===== src/rtl/uart_tx_8n1_if.sv =====
// Byte-request / serial-line bundle between the packet sender and uart_tx_8n1.
// master = packet sender side, slave = transmitter side.
interface uart_tx_8n1_if;
   logic [7:0] data;
   logic       enable;
   logic       busy;
   logic       txd;

   modport master (output data, output enable, input busy, input txd);
   modport slave  (input data, input enable, output busy, output txd);
endinterface


===== src/rtl/uart_tx_8n1.sv =====
// 8N1 UART transmitter: latches a byte on enable, shifts it out LSB first with busy high per frame.
// Optional build macro UART_TX_TWO_STOP_EN stretches the stop bit to two bit periods (8N2).
//
// state   | meaning
// --------+-----------------------------------------------
// S_IDLE  | line high, waiting for enable
// S_START | start bit (txd=0)
// S_DATA  | data bit r_bit_idx of r_shift, LSB first
// S_STOP  | stop bit(s), txd=1
module uart_tx_8n1 #(
   parameter int CLKS_PER_BIT = 104
) (
   input  logic          clk,
   input  logic          rst_n,
   uart_tx_8n1_if.slave  bus
);

   localparam int             CW        = (CLKS_PER_BIT > 1) ? $clog2(CLKS_PER_BIT) : 1;
   localparam logic [CW-1:0]  LP_CNT_TC = CW'(CLKS_PER_BIT - 1);

   typedef enum logic [1:0] {
      S_IDLE  = 2'd0,
      S_START = 2'd1,
      S_DATA  = 2'd2,
      S_STOP  = 2'd3
   } state_t;

   state_t        r_state,   w_state_nxt;
   logic [CW-1:0] r_cnt,     w_cnt_nxt;
   logic [2:0]    r_bit_idx, w_bit_idx_nxt;
   logic [7:0]    r_shift,   w_shift_nxt;
   logic          r_busy,    w_busy_nxt;
   logic          r_txd,     w_txd_nxt;
   logic          w_tc;
   logic [2:0]    w_idx_inc;
`ifdef UART_TX_TWO_STOP_EN
   logic          r_stop2,   w_stop2_nxt;
`endif

   assign w_tc      = (r_cnt == LP_CNT_TC);
   assign w_idx_inc = r_bit_idx + 3'd1;

   always_comb begin
      w_state_nxt   = r_state;
      w_cnt_nxt     = r_cnt;
      w_bit_idx_nxt = r_bit_idx;
      w_shift_nxt   = r_shift;
      w_busy_nxt    = r_busy;
      w_txd_nxt     = r_txd;
`ifdef UART_TX_TWO_STOP_EN
      w_stop2_nxt   = r_stop2;
`endif
      case (r_state)
         S_IDLE: begin
            w_cnt_nxt  = '0;
            w_busy_nxt = 1'b0;
            w_txd_nxt  = 1'b1;
            if (bus.enable) begin
               w_state_nxt   = S_START;
               w_shift_nxt   = bus.data;
               w_bit_idx_nxt = 3'd0;
               w_busy_nxt    = 1'b1;
               w_txd_nxt     = 1'b0;
            end
         end
         S_START: begin
            if (w_tc) begin
               w_cnt_nxt     = '0;
               w_state_nxt   = S_DATA;
               w_bit_idx_nxt = 3'd0;
               w_txd_nxt     = r_shift[0];
            end else begin
               w_cnt_nxt = r_cnt + 1'b1;
            end
         end
         S_DATA: begin
            if (w_tc) begin
               w_cnt_nxt = '0;
               if (r_bit_idx == 3'd7) begin
                  w_state_nxt = S_STOP;
                  w_txd_nxt   = 1'b1;
`ifdef UART_TX_TWO_STOP_EN
                  w_stop2_nxt = 1'b0;
`endif
               end else begin
                  w_bit_idx_nxt = w_idx_inc;
                  w_txd_nxt     = r_shift[w_idx_inc];
               end
            end else begin
               w_cnt_nxt = r_cnt + 1'b1;
            end
         end
         S_STOP: begin
            if (w_tc) begin
               w_cnt_nxt = '0;
`ifdef UART_TX_TWO_STOP_EN
               // first terminal count only ends the first of the two stop periods
               if (!r_stop2) begin
                  w_stop2_nxt = 1'b1;
               end else begin
                  w_state_nxt = S_IDLE;
                  w_busy_nxt  = 1'b0;
               end
`else
               w_state_nxt = S_IDLE;
               w_busy_nxt  = 1'b0;
`endif
            end else begin
               w_cnt_nxt = r_cnt + 1'b1;
            end
         end
         default: begin
            w_state_nxt = S_IDLE;
            w_cnt_nxt   = '0;
            w_busy_nxt  = 1'b0;
            w_txd_nxt   = 1'b1;
         end
      endcase
   end

   always_ff @(posedge clk) begin
      if (!rst_n) begin
         r_state   <= S_IDLE;
         r_cnt     <= '0;
         r_bit_idx <= 3'd0;
         r_shift   <= 8'd0;
         r_busy    <= 1'b0;
         r_txd     <= 1'b1;
`ifdef UART_TX_TWO_STOP_EN
         r_stop2   <= 1'b0;
`endif
      end else begin
         r_state   <= w_state_nxt;
         r_cnt     <= w_cnt_nxt;
         r_bit_idx <= w_bit_idx_nxt;
         r_shift   <= w_shift_nxt;
         r_busy    <= w_busy_nxt;
         r_txd     <= w_txd_nxt;
`ifdef UART_TX_TWO_STOP_EN
         r_stop2   <= w_stop2_nxt;
`endif
      end
   end

   assign bus.busy = r_busy;
   assign bus.txd  = r_txd;

endmodule


===== src/flat_wrapper.sv =====
// flat-port wrapper written by rule: the top's interface ports become plain ports
module uart_tx_8n1_flat 
#(
   parameter int CLKS_PER_BIT = 104
)
  (clk, rst_n, bus_data, bus_enable, bus_busy, bus_txd);
  uart_tx_8n1_if bus_i ();
  input  logic clk;
  input  logic rst_n;
  input wire logic [$bits(bus_i.data)-1:0] bus_data;
  input wire logic [$bits(bus_i.enable)-1:0] bus_enable;
  output wire logic [$bits(bus_i.busy)-1:0] bus_busy;
  output wire logic [$bits(bus_i.txd)-1:0] bus_txd;
  assign bus_i.data = bus_data;
  assign bus_i.enable = bus_enable;
  assign bus_busy = bus_i.busy;
  assign bus_txd = bus_i.txd;
  uart_tx_8n1 #(.CLKS_PER_BIT(CLKS_PER_BIT)) u_core (.clk(clk), .rst_n(rst_n), .bus(bus_i));
endmodule

===== config.mk =====
export PLATFORM = ihp-sg13g2
export DESIGN_NAME = uart_tx_8n1_flat
export DESIGN_NICKNAME = d
export VERILOG_FILES = /design/src/rtl/uart_tx_8n1_if.sv /design/src/rtl/uart_tx_8n1.sv /design/src/flat_wrapper.sv
export SDC_FILE = /design/constraint.sdc
export NUM_CORES = 1
export LEC_CHECK = 0
export BUFFER_PORTS_ARGS = -buffer_cell sg13g2_buf_1
export CORE_MARGIN = 24
export CORE_UTILIZATION = 52
export CTS_CLUSTER_DIAMETER = 50
export DETAILED_ROUTE_END_ITERATION = 12
export HOLD_SLACK_MARGIN = 0.15
export PLACE_DENSITY = 0.82
export RECOVER_POWER = 100
export SLEW_MARGIN = 25
export SYNTH_ARGS = -nofsm -noshare
export SYNTH_HDL_FRONTEND = slang
export SYNTH_SLANG_ARGS = --single-unit

===== constraint.sdc =====
create_clock -name clk -period 0.9 [get_ports clk]
set_input_delay 0.09 -clock clk [delete_from_list [all_inputs] [get_ports clk]]
set_output_delay 0.09 -clock clk [all_outputs]
set_load 0.02 [all_outputs]

==> flow_results.org, run 1 <==
** STA
- Final-report setup violation count :: 8
- Final setup skew :: roughly 0.0059 ns
- Final number of hold-violating endpoints :: 0
- Of the available clock period, the critical path in the final layout requires 112%.
- Tightest Pin Transition :: between 0.15 and 0.2 ns
- Headroom to the max-slew limit :: 93.8%
- After layout, the minimum clock period comes to 1.01 ns.
- Minimum hold slack :: between 0.15 and 0.2 ns
- Number of max-fanout violations in the final report :: 0
- Fmax :: 0.990 GHz
- The final-report max-slew violation count is 0.
- RSZ-0062 raised after global routing :: true
- Worst Setup Slack, final :: -0.110 ns

** Clock tree
- Number of buffers created by CTS :: 5
- Counting every sink on the clock net gives 22.
- Worst-skew pair later-pin latency :: ~0.20 ns
- The cell sitting at the root of the clock tree is a sg13g2_buf_2.
- The H-tree was split into 2 levels.
- In this run the deepest clock path goes through 2 buffers.
- Clock-pin slew was measured on the worst setup and hold paths at 0.07 ns.
- Clock tree from TritonCTS :: built

** Routing
- Using the TritonRoute via totals, the vias-per-cell ratio works out to roughly 5.1.
- For this block, the routed nets add up to approximately 3700 microns of wire.
- The first TritonRoute pass finished after 4 iterations.
- Wirelength per Cell :: ~19 microns
- Detailed-route via count :: 988
- In this run, the number of DRC markers left after iteration 0 of detailed routing was 38.
- DRC violations left :: 0
- The count of nets left with antenna violations once routing finished came out at 0.

** Cells and area
- The count of cells in the finished layout, fillers not included, comes to 192.
- Ratio of cells with drive above 1 in the final layout :: 13.5%
- Final net count :: around 200
- For this run, the share of the core covered by cells in the final layout is a little under three quarters.
- In the final layout, flip-flops and latches occupy between 1000 and 1500 sq um.
- Fillers :: ~190
- The number of antenna diodes in the final layout is 0.
- Multi-input gate area in the final layout :: 983 sq um
- Compared with the post-synthesis result, the final layout area differs by 29.1%.

** Synth
- Combined area of all synthesized cells :: ~2200 sq um
- A synthesized cell averages around 18 sq um.
- For this run, the register share of the synthesized area comes to approximately half.
- Netlist cell types :: 27
- For this run, the number of Yosys warnings is 1.
- The synthesized design contains 22 register bits.
- Count of mapped cells out of synthesis :: 121

** Critical path
- Critical register-to-register path startpoint :: u_core.r_cnt[1]$_SDFF_PP0_
- Kind of end point of the critical path :: flop
- STA classifies the critical path startpoint as a flop.
- The critical path is of the reg -> reg type.
- Top fanout value on the critical path :: 8
- R2R setup slack :: -0.11 ns
- Worst reg-to-reg path cell count :: 6
- At the worst endpoint, the arrival time is around 1.1 ns.
- At the worst endpoint, the required time is approximately 0.99 ns.
- R2R Path End :: u_core.bus.txd$_SDFFE_PN1P_

** Worst hold path
- Worst min path class :: in -> reg
- The startpoint identified for the worst hold timing path is bus_data[7].
- Along the worst hold path, the cell count comes to 3.
- The worst hold path terminates at u_core.r_shift[7]$_SDFFE_PN0P_.

** Flow run
- The tool flagged a number of max-cap violations equal to 0.

** Outcome
- The final reports fail on negative setup slack.
- Outcome :: finished, violations left

** Floorplanning
- Initial Utilization :: between 50% and 60%
- The die covers 12,600 sq um.
- Number of tapcells :: 0
- Floorplan die height :: 112 microns
- After floorplanning, the core was sized to cover about 3900 sq um.
- In this run the horizontal extent of the chip is 112 microns.
- In this run the core area contains 16 standard-cell rows.
- I/O pins :: 13

** Placed design
- Port-buffer cells :: 12
- RD Place Congestion :: a little under 0.5
- After detailed placement, the design holds a cell count of about 170.
- Detailed Place HPWL :: between 2000 and 3000 microns

** Global routing
- The first global-routing pass estimated 5760 microns of wire.
- Vias in the first global route :: ~960
- Maximum number of pins on one net before global-route repair :: 9
- The initial antenna violation count came to 0.
- Leftover overflow at the end of global routing :: 0
- For this run, the total global-route usage over all layers was measured as 4.28%.

** Power and ir drop
- Across the VDD grid, the largest voltage drop is 6.54 mV.
- The design draws 1.86 mW.
- Static power due to leakage :: about 85 nW
- Cell area power density :: 670 nW/um^2
[layout by cell type, fill, tap and decap left out, types with 6 or more instances in the layout]
cell type / instances
sg13g2_and2_1: 11
sg13g2_buf_1: 39
sg13g2_buf_2: 8
sg13g2_dfrbpq_1: 18
sg13g2_dlygate4sd3_1: 6
sg13g2_mux2_1: 9
sg13g2_nand2_1: 6
sg13g2_nand4_1: 7
sg13g2_nor2_2: 8
sg13g2_o21ai_1: 6
sg13g2_tiehi: 22
[report_power, final]
group	switching, mW	internal, mW
combinational	0.0699	0.0908
sequential	0.0138	1.35
clock	0.207	0.130
[Yosys cell counts]
cell type	instances	share of area (%)
sg13g2_tiehi	1	0.34
sg13g2_nand2b_1	5	2.1
sg13g2_or2_1	2	0.84
sg13g2_a21o_1	2	1.2
sg13g2_nand2_1	6	2.0
sg13g2_nand3b_1	2	1.2
sg13g2_xor2_1	4	2.7
sg13g2_xnor2_1	3	2.0
sg13g2_nor2b_1	1	0.42
sg13g2_inv_1	3	0.76
sg13g2_a21oi_1	6	2.5
sg13g2_mux4_1	1	1.8
sg13g2_nor3_1	1	0.42
sg13g2_nor2_1	13	4.4
sg13g2_nand3_1	4	1.7
sg13g2_buf_8	1	1.1
sg13g2_nand2_2	1	0.51
sg13g2_nor4_1	1	0.51
sg13g2_dfrbpq_1	22	50
sg13g2_and2_1	11	4.6
sg13g2_buf_4	4	2.7
sg13g2_mux2_2	1	0.93
sg13g2_mux2_1	9	7.6
sg13g2_buf_1	3	1.0
sg13g2_nand4_1	7	3.5
sg13g2_o21ai_1	6	2.5
sg13g2_and3_1	1	0.59
[metrics by stage]
stage | instance area, sq um | setup WS, ns | setup TNS (ns)
2_1_floorplan | 2320 | -0.0935 | -0.262
3_3_place_gp | 2510 | -0.0496 | -0.142
3_5_place_dp | 2510 | -0.0765 | -0.355
4_1_cts | 2680 | -0.0821 | -0.373
5_1_grt | 2780 | -0.181 | -1.38
6_report | 2780 | -0.110 | -0.582
[registers in the layout, summed over array words and instances, names as in the netlist]
name and cells:
u_core.r_state 2, u_core.r_bit_idx 3, u_core.r_shift 8, u_core.r_cnt 7, u_core.bus.busy 1, u_core.bus.txd 1
[worst max path at each step]
stage,from,endpoint,slack [ns],cells after the start
global route,u_core.r_cnt[2]$_SDFF_PP0_,u_core.bus.txd$_SDFFE_PN1P_,-0.18,6
detailed placement,u_core.r_bit_idx[0]$_SDFFE_PN0P_,u_core.bus.txd$_SDFFE_PN1P_,-0.08,5
floorplan,u_core.r_cnt[0]$_SDFF_PP0_,u_core.bus.txd$_SDFFE_PN1P_,-0.09,7
CTS,u_core.r_cnt[0]$_SDFF_PP0_,u_core.bus.txd$_SDFFE_PN1P_,-0.08,6
finish,u_core.r_cnt[1]$_SDFF_PP0_,u_core.bus.txd$_SDFFE_PN1P_,-0.11,6
global placement,u_core.r_bit_idx[0]$_SDFFE_PN0P_,u_core.bus.txd$_SDFFE_PN1P_,-0.05,5
[kinds of logic (layout without fill, tap and decap cells)]
group / Yosys count / in the layout / share of synthesized area [%]
multiplexers: 11 / 11 / 10.3
other: 1 / 22 / 0.337
AO/OA/AOI/OAI: 14 / 14 / 6.23
XOR/XNOR: 7 / 7 / 4.72
flip-flops: 22 / 22 / 50.0
buffers and inverters: 11 / 61 / 5.56
AND/OR/NAND/NOR: 55 / 55 / 22.8
[metal layers]
metal	global-route usage, %	vias to the layer above	wire [microns]	part of all wire, %
Metal1	-	543	-	-
Metal2	11.0	418	1980	54
Metal3	6.70	27	1520	42
Metal4	0	0	155	4.2
Metal5	0	-	0	0
[worst max-delay path: stages (launching register included)]
cell and delay (ns):
sg13g2_dfrbpq_2 0.20, sg13g2_and3_1 0.12, sg13g2_nand3_1 0.13, sg13g2_buf_8 0.12, sg13g2_a21o_1 0.11, sg13g2_o21ai_1 0.05, sg13g2_mux2_1 0.18
[layout make-up]
class / count / area share [%]
sequential: 22 / 39.0
timing repair buffer: 50 / 17.0
multi-input combinational: 87 / 35.4
tie: 22 / 5.74
clock inverter: 2 / 0.392
inverter: 3 / 0.587
clock buffer: 6 / 1.89
[timing repair]
item,CTS,global route
setup buffers,3,3
endpoints found under the hold margin,4,2
setup endpoints to repair,16,22
pin swaps,2,8
gates resized for setup,2,14
hold buffers,4,2
(Power assumes the default switching activity.)
==> inputs of run 2 (changes only) <==
- ABC_AREA: default -> 1
- PLACE_DENSITY: 0.82 -> 0.83
==> run 2 against run 1 <==
Net effect:
- the flow still finishes with violations (negative setup slack)
- count of clock-buffer cells in the layout is 1 lower
- worst hold slack better by 0.11 ns
- global-route usage rose by 0.63 points
- largest power group unchanged
==> flow_results.org, run 2 <==
** Outcome
- The run finished, with violations left.
- The final reports fail on negative setup slack.

** Routing
- The number of design rule violations left after detail routing was 0 (unchanged).
- Number of routed nets with antenna violations :: 0 (unchanged)
- The count of TritonRoute iterations in the first routing pass is 4 (unchanged).
- Detailed-route via count :: 1,237 (+25%)
- Total routed wire length on the Metal2 layer :: 2610 microns (+32%)
- Routed wire length :: 4670 microns (+28%)
- Wire length on Metal3 :: 1750 microns (+15%)
- Per-cell via count in the routed design :: 5.22 (+1.4%)
- The Metal4 routed wirelength is 295 microns (+90%).
- The violation count after the first detailed-route iteration was 60 (+58%).
- Wirelength per Cell :: 19.7 microns (+3.4%)

** Critical path
- STA classifies the critical path endpoint as a flop.
- WP data required :: 0.98 ns (about the same)
- R2R Path End :: u_core.r_shift[3]$_SDFFE_PN0P_
- Top fanout value on the critical path :: 7 (-1)
- Type of the setup path with the least slack :: reg -> reg
- Critical register-to-register path startpoint :: u_core.r_state[1]$_SDFFE_PN0P_
- The length in cells of the worst reg-to-reg path came to 7 (+1).
- Tracing the worst setup path back leads to its startpoint at u_core.r_state[1]$_SDFFE_PN0P_.
- CP arrival :: 1.00 ns (-0.10 ns)
- Nature of the critical path startpoint :: flop
- Capturing element of the worst setup path :: u_core.r_shift[3]$_SDFFE_PN0P_
- The worst-case register-to-register setup slack is -0.02 ns (+0.09 ns).

** Synth
- Leading area contributor after synthesis :: sg13g2_dfrbpq_1
- By count the netlist is led by sg13g2_nand2_1 (30), sg13g2_dfrbpq_1 (22), sg13g2_nor2_1 (21).
- Top FF cell, synth :: sg13g2_dfrbpq_1
- The sequential cell area fraction in the yosys report came to 50.7% (+0.68 points).
- The mapped cell area came to 2120 sq um (-1.3%).
- Count of mapped cells out of synthesis :: 153 (+26%)
- Netlist cell types :: 21 (-22%)
- Flip-flop and latch count after synthesis :: 22 (unchanged)
- Portion of synthesized cell area occupied by the leading cell type :: 50.7% (+0.68 points)
- Yosys attributes the largest share of cell area to sg13g2_dfrbpq_1 (51%), sg13g2_nand2_1 (10%), sg13g2_nor2_1 (7.2%), sg13g2_a21oi_1 (5.6%), sg13g2_inv_1 (4.9%).
- Syn. warnings :: 1 (unchanged)
- In the post-synthesis netlist, the cell with the most instances is sg13g2_nand2_1.
- Mean instance size in the synthesized netlist :: 13.9 sq um (-22%)

** Placed design
- Detailed Place HPWL :: 3160 microns (+21%)
- The worst-case setup slack after placement is -0.0466 ns (+0.0298 ns).
- The global placement routability congestion came to 0.480 (-1.7%).
- The number of port buffers is 12 (unchanged).

** Flow run
- Maximum capacitance violations :: 0 (unchanged)

** Floorplanning
- The effective utilization at floorplan was 55.0% (-0.34 points).
- The I/O pin count came to 13 (unchanged).
- The area inside the core boundary is 3860 sq um (-0.75%).
- Chip Width :: 112 microns (-0.39%)
- The number of cell rows came to 16 (unchanged).
- Total Die Area :: 12,500 sq um (-0.77%)
- Floorplan die height :: 112 microns (-0.39%)
- The number of tap instances is 0 (unchanged).

** Power and ir drop
- The maximum VDD drop is 8.76 mV (+34%).
- Static power due to leakage :: 71.6 nW (-16%)
- Cell area power density :: 978 nW/um^2 (+46%)

** Cells and area
- The count of fill cells added during filler insertion was 161 (-13%).
- Relative to the synthesized area, the layout overhead comes to 44.1%.
- Footprint of the flip-flops and latches :: 1090 sq um (+0.67%)
- The largest registers in the layout are u_core.r_shift (8), u_core.r_cnt (7), u_core.r_bit_idx (3).
- Ratio of cells with drive above 1 in the final layout :: 28.7% (+15 points)
- Leaving out fill and tap cells, the most frequent cells in the layout are sg13g2_buf_1 (32), sg13g2_tiehi (22), sg13g2_inv_1 (20).
- Number of inserted diodes :: 0 (unchanged)
- Most common cell after layout, fill and taps aside :: sg13g2_buf_1
- More flip-flops sit in one register than any other, and that register is u_core.r_shift.
- The flip-flop count of the largest register after layout is 8 (unchanged).
- The final-stage net count came to 248 (+23%).
- Multi-input gate area in the final layout :: 976 sq um (-0.74%)

** Global routing
- Maximum number of pins on one net before global-route repair :: 9 (unchanged)
- The global-route wire length before repair is 6890 microns (+20%).
- Number of antenna violations at the first check in global routing :: 0 (unchanged)
- The global-route usage over all layers came to 4.92% (+0.63 points).
- The number of global-route vias before repair came to 1,215 (+27%).
- The leftover overflow at the end of global routing was 0 (unchanged).

** Worst hold path
- Worst min path class :: in -> reg

** STA
- Time the final worst path needs with I/O delays and setup :: 0.924 ns (-0.0856 ns)
- The worst path setup slack after routing is -0.0245 ns (+0.0856 ns).
- Tightest Pin Transition :: 0.188 ns (+0.0317 ns)
- Headroom to the max-slew limit :: 92.5% (-1.3 points)
- The max-fanout violation count came to 0 (unchanged).
- Final number of hold-violating endpoints :: 0 (unchanged)
- The total of endpoints with negative setup slack in the final report is 5 (-3).
- RSZ-0062 raised after global routing :: true
- The final worst-path cycle share came to 103% (-9.5 points).
- Final setup skew :: 0.00815 ns (+0.00223 ns)
- The upper clock frequency limit is 1.08 GHz (+9.3%).
- The final-report max-slew violation count is 0 (unchanged).
- The accumulated negative setup slack was -0.0636 ns (+0.518 ns).

** Clock tree
- Number of clock sinks :: 22 (unchanged)
- Worst-path clk slew :: 0.07 ns (about the same)
- TritonCTS built the clock tree.
- The tree is rooted in a sg13g2_buf_2.
- The total number of H-tree levels is 2 (unchanged).
- Worst-skew pair later-pin latency :: 0.20 ns (about the same)
- Number of buffers created by CTS :: 5 (unchanged)
- The number of buffers on the longest clock path was 2 (unchanged).
-- run 2: area by class of cell --
class,instances,share of cell area [%]
clock buffers,5,1.48
inverters,23,4.74
flip-flops and latches,22,35.7
repair buffers,60,20.6
tie cells,22,5.22
clock inverters,2,0.356
multi-input cells,103,31.9
-- run 2: routing by layer --
metal | global-route usage, % | part of all wire, % | vias up
Metal1 | - | - | 650
Metal5 | 0 | 0.34 | -
Metal4 | 0.269 | 6.3 | 2
Metal3 | 7.34 | 37 | 48
Metal2 | 12.8 | 56 | 537
-- run 2: worst min path at each step --
stage	start	to	slack, ns	cells past startpoint
2_1_floorplan	rst_n	u_core.r_shift[0]$_SDFFE_PN0P_	0.18	2
3_3_place_gp	u_core.r_shift[3]$_SDFFE_PN0P_	u_core.r_shift[3]$_SDFFE_PN0P_	0.28	2
3_5_place_dp	u_core.r_shift[3]$_SDFFE_PN0P_	u_core.r_shift[3]$_SDFFE_PN0P_	0.29	2
4_1_cts	bus_enable	u_core.r_state[0]$_SDFFE_PN0P_	0.23	4
5_1_grt	bus_enable	u_core.r_state[0]$_SDFFE_PN0P_	0.26	4
6_report	bus_enable	u_core.r_state[0]$_SDFFE_PN0P_	0.27	4
-- run 2: cell families after synthesis --
| family | after synthesis | share of synthesized area (%) |
|---|---|---|
| other | 1 | 0.342 |
| flip-flops | 22 | 50.7 |
| buffers and inverters | 27 | 8.11 |
| AO/OA/AOI/OAI | 23 | 9.90 |
| AND/OR/NAND/NOR | 80 | 30.9 |
-- run 2: where the power goes --
| group | total [mW] | switching (mW) | internal [mW] |
|---|---|---|---|
| Combinational | 1.04 | 0.545 | 0.491 |
| Sequential | 1.63 | 0.0676 | 1.56 |
| Clock | 0.327 | 0.209 | 0.118 |
-- run 2: repair_timing --
item / 4_1_cts / 5_1_grt
cloned: 0 / 0
setup buffers: 2 / 8
pin swaps: 2 / 15
resized for setup: 12 / 42
hold endpoints to repair: 8 / 0
endpoints found under the setup margin: 9 / 22
hold buffers: 9 / 0
-- run 2: worst max-delay path: stages, from the launching register on --
cell	delay [ns]
sg13g2_dfrbpq_2	0.21
sg13g2_inv_2	0.04
sg13g2_buf_2	0.08
sg13g2_nand3_1	0.10
sg13g2_buf_4	0.12
sg13g2_buf_8	0.08
sg13g2_o21ai_1	0.12
sg13g2_a21oi_1	0.05
-- run 2: through the flow --
stage	cells	util (%)	total power, mW	hold WS (ns)	cell area [sq um]
6_report	237	79.3	2.99	0.267	3060
5_1_grt	237	79.3	3.15	0.257	3060
4_1_cts	229	73.5	2.75	0.231	2840
3_5_place_dp	211	66.4	2.35	0.287	2570
3_3_place_gp	211	66.4	2.30	0.279	2570
2_1_floorplan	174	-	2.06	0.177	2280
==> inputs of run 3 (changes only) <==
- BUFFER_PORTS_ARGS: -buffer_cell sg13g2_buf_1 -> -buffer_cell sg13g2_buf_2
==> run 3 against run 2 <==
Net effect:
- the run still ends with negative setup slack unresolved
- sequential share of layout area grew 1.6 points
- clock power shrank 1%
- clock skew shrank 0.0072 ns
- core utilization shrank 3.5 points
- cell area shrank 4.4%
- global-route usage shrank 0.091 points
- critical path type unchanged
- largest power group unchanged
- highest routed layer unchanged
==> flow_results.org, run 3 (synthesis gave the netlist of run 2 again) <==
** Critical path
- STA classifies the critical path startpoint as a flop.
- The highest net fanout along the worst path came to 4 (-3).
- WP data required :: 0.99 ns (about the same)
- Kind of end point of the critical path :: flop
- Type of the setup path with the least slack :: reg -> reg
- The data arrival time at the worst-slack endpoint was 1.02 ns (+0.02 ns).

** Placed design
- Port-buffer cells :: 12 (unchanged)
- Post-detailed-placement cell area :: 2570 sq um (+0.21%)
- RD Place Congestion :: 0.480 (about the same)
- Detailed Place HPWL :: 3050 microns (-3.7%)

** Routing
- Number of routed nets with antenna violations :: 0 (unchanged)
- The Metal4 routed wirelength is 115 microns (-61%).
- The total wire length came to 4140 microns (-11%).
- The via count of the routed design came to 1,164 (-5.9%).
- The count of TritonRoute iterations in the first routing pass is 4 (unchanged).
- The violation count after the first detailed-route iteration was 105 (+75%).
- The total routed wire length on the Metal2 layer came to 2400 microns (-7.8%).
- Wire length on Metal3 :: 1610 microns (-7.8%)
- The post-detailed-route via-to-cell ratio is 5.02 (-3.9%).
- The routed wire length per instance was 17.9 microns (-9.4%).
- DRC violations left :: 0 (unchanged)

** Floorplanning
- The number of tap instances is 0 (unchanged).
- Floorplan die height :: 112 microns (unchanged)
- Initial Utilization :: 55.0% (unchanged)
- The number of cell rows came to 16 (unchanged).
- The area inside the core boundary came to 3860 sq um (unchanged).
- I/O pins :: 13 (unchanged)
- Chip Width :: 112 microns (unchanged)
- The die outline area was 12,500 sq um (unchanged).

** STA
- Number of max-fanout violations in the final report :: 0 (unchanged)
- Worst Setup Slack, final :: -0.0333 ns (-0.00882 ns)
- The worst clock skew on the final layout came to 0.000916 ns (-0.00724 ns).
- The relative slew slack was 94.9% (+2.4 points).
- Final-report setup violation count :: 6 (+1)
- The final worst-path cycle share is 104% (+0.98 points).
- The upper clock frequency limit came to 1.07 GHz (-0.94%).
- RSZ-0062 raised after global routing :: true
- The transition time at the pin with the least slew margin is 0.128 ns (-0.0597 ns).
- Final number of hold-violating endpoints :: 0 (unchanged)
- Setup tns final :: -0.0931 ns (-0.0295 ns)
- Max-slew violation total from the final report :: 0 (unchanged)
- The time the worst path needs with I/O delays and setup is 0.933 ns (+0.00882 ns).

** Outcome
- The run finished, with violations left.
- The final reports fail on negative setup slack.

** Power and ir drop
- The leakage power came to 78.9 nW (+10%).
- The cell area power density came to 954 nW/um^2 (-2.4%).
- The logic gate share of total power was 30.0% (-4.6 points).
- The maximum VDD drop came to 7.61 mV (-13%).
- The clock network power share came to 11.6% (+0.7 points).
- The switching portion of total power was 26.4% (-1.0 points).
- Sw power :: 738 uW (-10%)
- Seq pwr share :: 58.4% (+3.9 points)
- The total internal power is 2.05 mW (-5.4%).

** Cells and area
- The cell area after layout came to 2930 sq um (-4.4%).
- The total inserted antenna cells was 0 (unchanged).
- Max reg flops :: 8 (unchanged)
- The fraction of final layout cells with drive strength greater than 1 came to 24.1% (-4.6 points).
- Register with the most flip-flops :: u_core.r_shift
- The library cell used most frequently in the layout, excluding fill and tap cells, is sg13g2_buf_1.
- The count of fill cells added during filler insertion came to 167 (+3.7%).
- Commonest cells after routing, fill and taps aside :: sg13g2_buf_1 (28), sg13g2_tiehi (22), sg13g2_inv_1 (21), sg13g2_nand2_1 (21), sg13g2_buf_2 (19)
- Largest registers :: u_core.r_shift (8), u_core.r_cnt (7), u_core.r_bit_idx (3)
- The final-stage net count was 243 (-2.0%).
- Synthesis-to-layout area growth :: 37.7%

** Global routing
- The Metal4 demand-to-capacity share in global routing is 0.0767% (-0.19 points).
- Vias in the first global route :: 1,169 (-3.8%)
- The initial antenna violation count is 0 (unchanged).
- Total global routing track utilization :: 4.83% (-0.091 points)
- Global routing Metal2 resource utilization :: 12.8% (+0.038 points)
- The Metal3 usage came to 7.13% (-0.20 points).
- The global-route wire length before repair was 6700 microns (-2.8%).
- The pin count of the biggest net entering global routing came to 9 (unchanged).
- In this run the most used layer during global routing was Metal2.
- Leftover overflow at the end of global routing :: 0 (unchanged)

** Clock tree
- The root buffer cell chosen for the clock tree is sg13g2_buf_2.
- Worst-path clk slew :: 0.06 ns (about the same)
- Number of buffers created by CTS :: 5 (unchanged)
- The clock latency of the later-clocked register in the worst-skew pair came to 0.20 ns (about the same).
- CTS HTree Levels :: 2 (unchanged)
- Number of clock sinks :: 22 (unchanged)
- Buffer depth of the longest clock path :: 2 (unchanged)
- TritonCTS built the clock tree.

** Worst hold path
- Worst min path class :: in -> reg

** Flow run
- Maximum capacitance violations :: 0 (unchanged)
==> run 3: cell types whose count changed in the layout (fill, tap and decap cells not counted), moves of 2 or more <==
cell	before	now
sg13g2_nor2_1	16	18
sg13g2_nand2_2	18	12
sg13g2_buf_8	4	1
sg13g2_nand2_1	15	21
sg13g2_inv_4	3	1
sg13g2_buf_2	16	19
sg13g2_buf_1	32	28
sg13g2_nor2_2	5	3
==> run 3: final timing paths <==
path | start | end | slack (ns) | cells past startpoint
setup reg to reg | u_core.r_cnt[6]$_SDFF_PP0_ | u_core.bus.txd$_SDFFE_PN1P_ | -0.03 | 8
hold / removal | bus_enable | u_core.r_shift[0]$_SDFFE_PN0P_ | 0.21 | 4
setup / recovery | u_core.r_cnt[6]$_SDFF_PP0_ | u_core.bus.txd$_SDFFE_PN1P_ | -0.03 | 8
hold reg to reg | u_core.r_shift[3]$_SDFFE_PN0P_ | u_core.r_shift[3]$_SDFFE_PN0P_ | 0.31 | 2
==> run 3: what timing repair did <==
item                                    4_1_cts  5_1_grt
endpoints found under the setup margin        6       17
cloned                                        0        0
resized for setup                             9       18
setup buffers                                 2        8
endpoints found under the hold margin         8        0
pin swaps                                     0        5
hold buffers                                  9        0
==> run 3: area by class of cell <==
type | count | area [sq um] | share of cell area (%)
clock buffers | 5 | 45.4 | 1.55
clock inverters | 2 | 10.9 | 0.372
inverters | 23 | 136 | 4.65
multi-input cells | 103 | 940 | 32.1
flip-flops and latches | 22 | 1090 | 37.3
tie cells | 22 | 160 | 5.46
repair buffers | 55 | 544 | 18.6
==> run 3: power groups by stage <==
stage          sequential [mW]  clock (mW)  combinational, mW
2_1_floorplan             1.65           0              0.405
3_3_place_gp              1.64           0              0.666
3_5_place_dp              1.65           0              0.706
4_1_cts                   1.63       0.330              0.763
5_1_grt                   1.64       0.373              0.932
6_report                  1.63       0.323              0.838
==> run 3: per-stage QoR <==
stage / setup slack [ns] / hold WS (ns) / power (mW) / util [%] / instances
4_1_cts: -0.00772 / 0.202 / 2.72 / 72.8 / 226
6_report: -0.0333 / 0.209 / 2.79 / 75.8 / 232
5_1_grt: -0.133 / 0.204 / 2.95 / 75.8 / 232
2_1_floorplan: 0.0225 / 0.177 / 2.06 / - / 174
3_3_place_gp: 0.0285 / 0.277 / 2.31 / 66.6 / 208
3_5_place_dp: -0.0331 / 0.286 / 2.35 / 66.6 / 208
==> run 3: critical path: stages, from the launching register on <==
cell	delay, ns
sg13g2_dfrbpq_1	0.22
sg13g2_nand2_1	0.09
sg13g2_nor2_2	0.07
sg13g2_nand2_2	0.07
sg13g2_nand2_2	0.04
sg13g2_buf_1	0.11
sg13g2_nand2_2	0.08
sg13g2_a21oi_1	0.08
sg13g2_nand2_1	0.06
==> run 3: metal layers <==
| metal | up-vias | share of wire [%] |
|---|---|---|
| Metal4 | 2 | 2.8 |
| Metal2 | 502 | 58 |
| Metal5 | - | 0.27 |
| Metal1 | 637 | - |
| Metal3 | 23 | 39 |
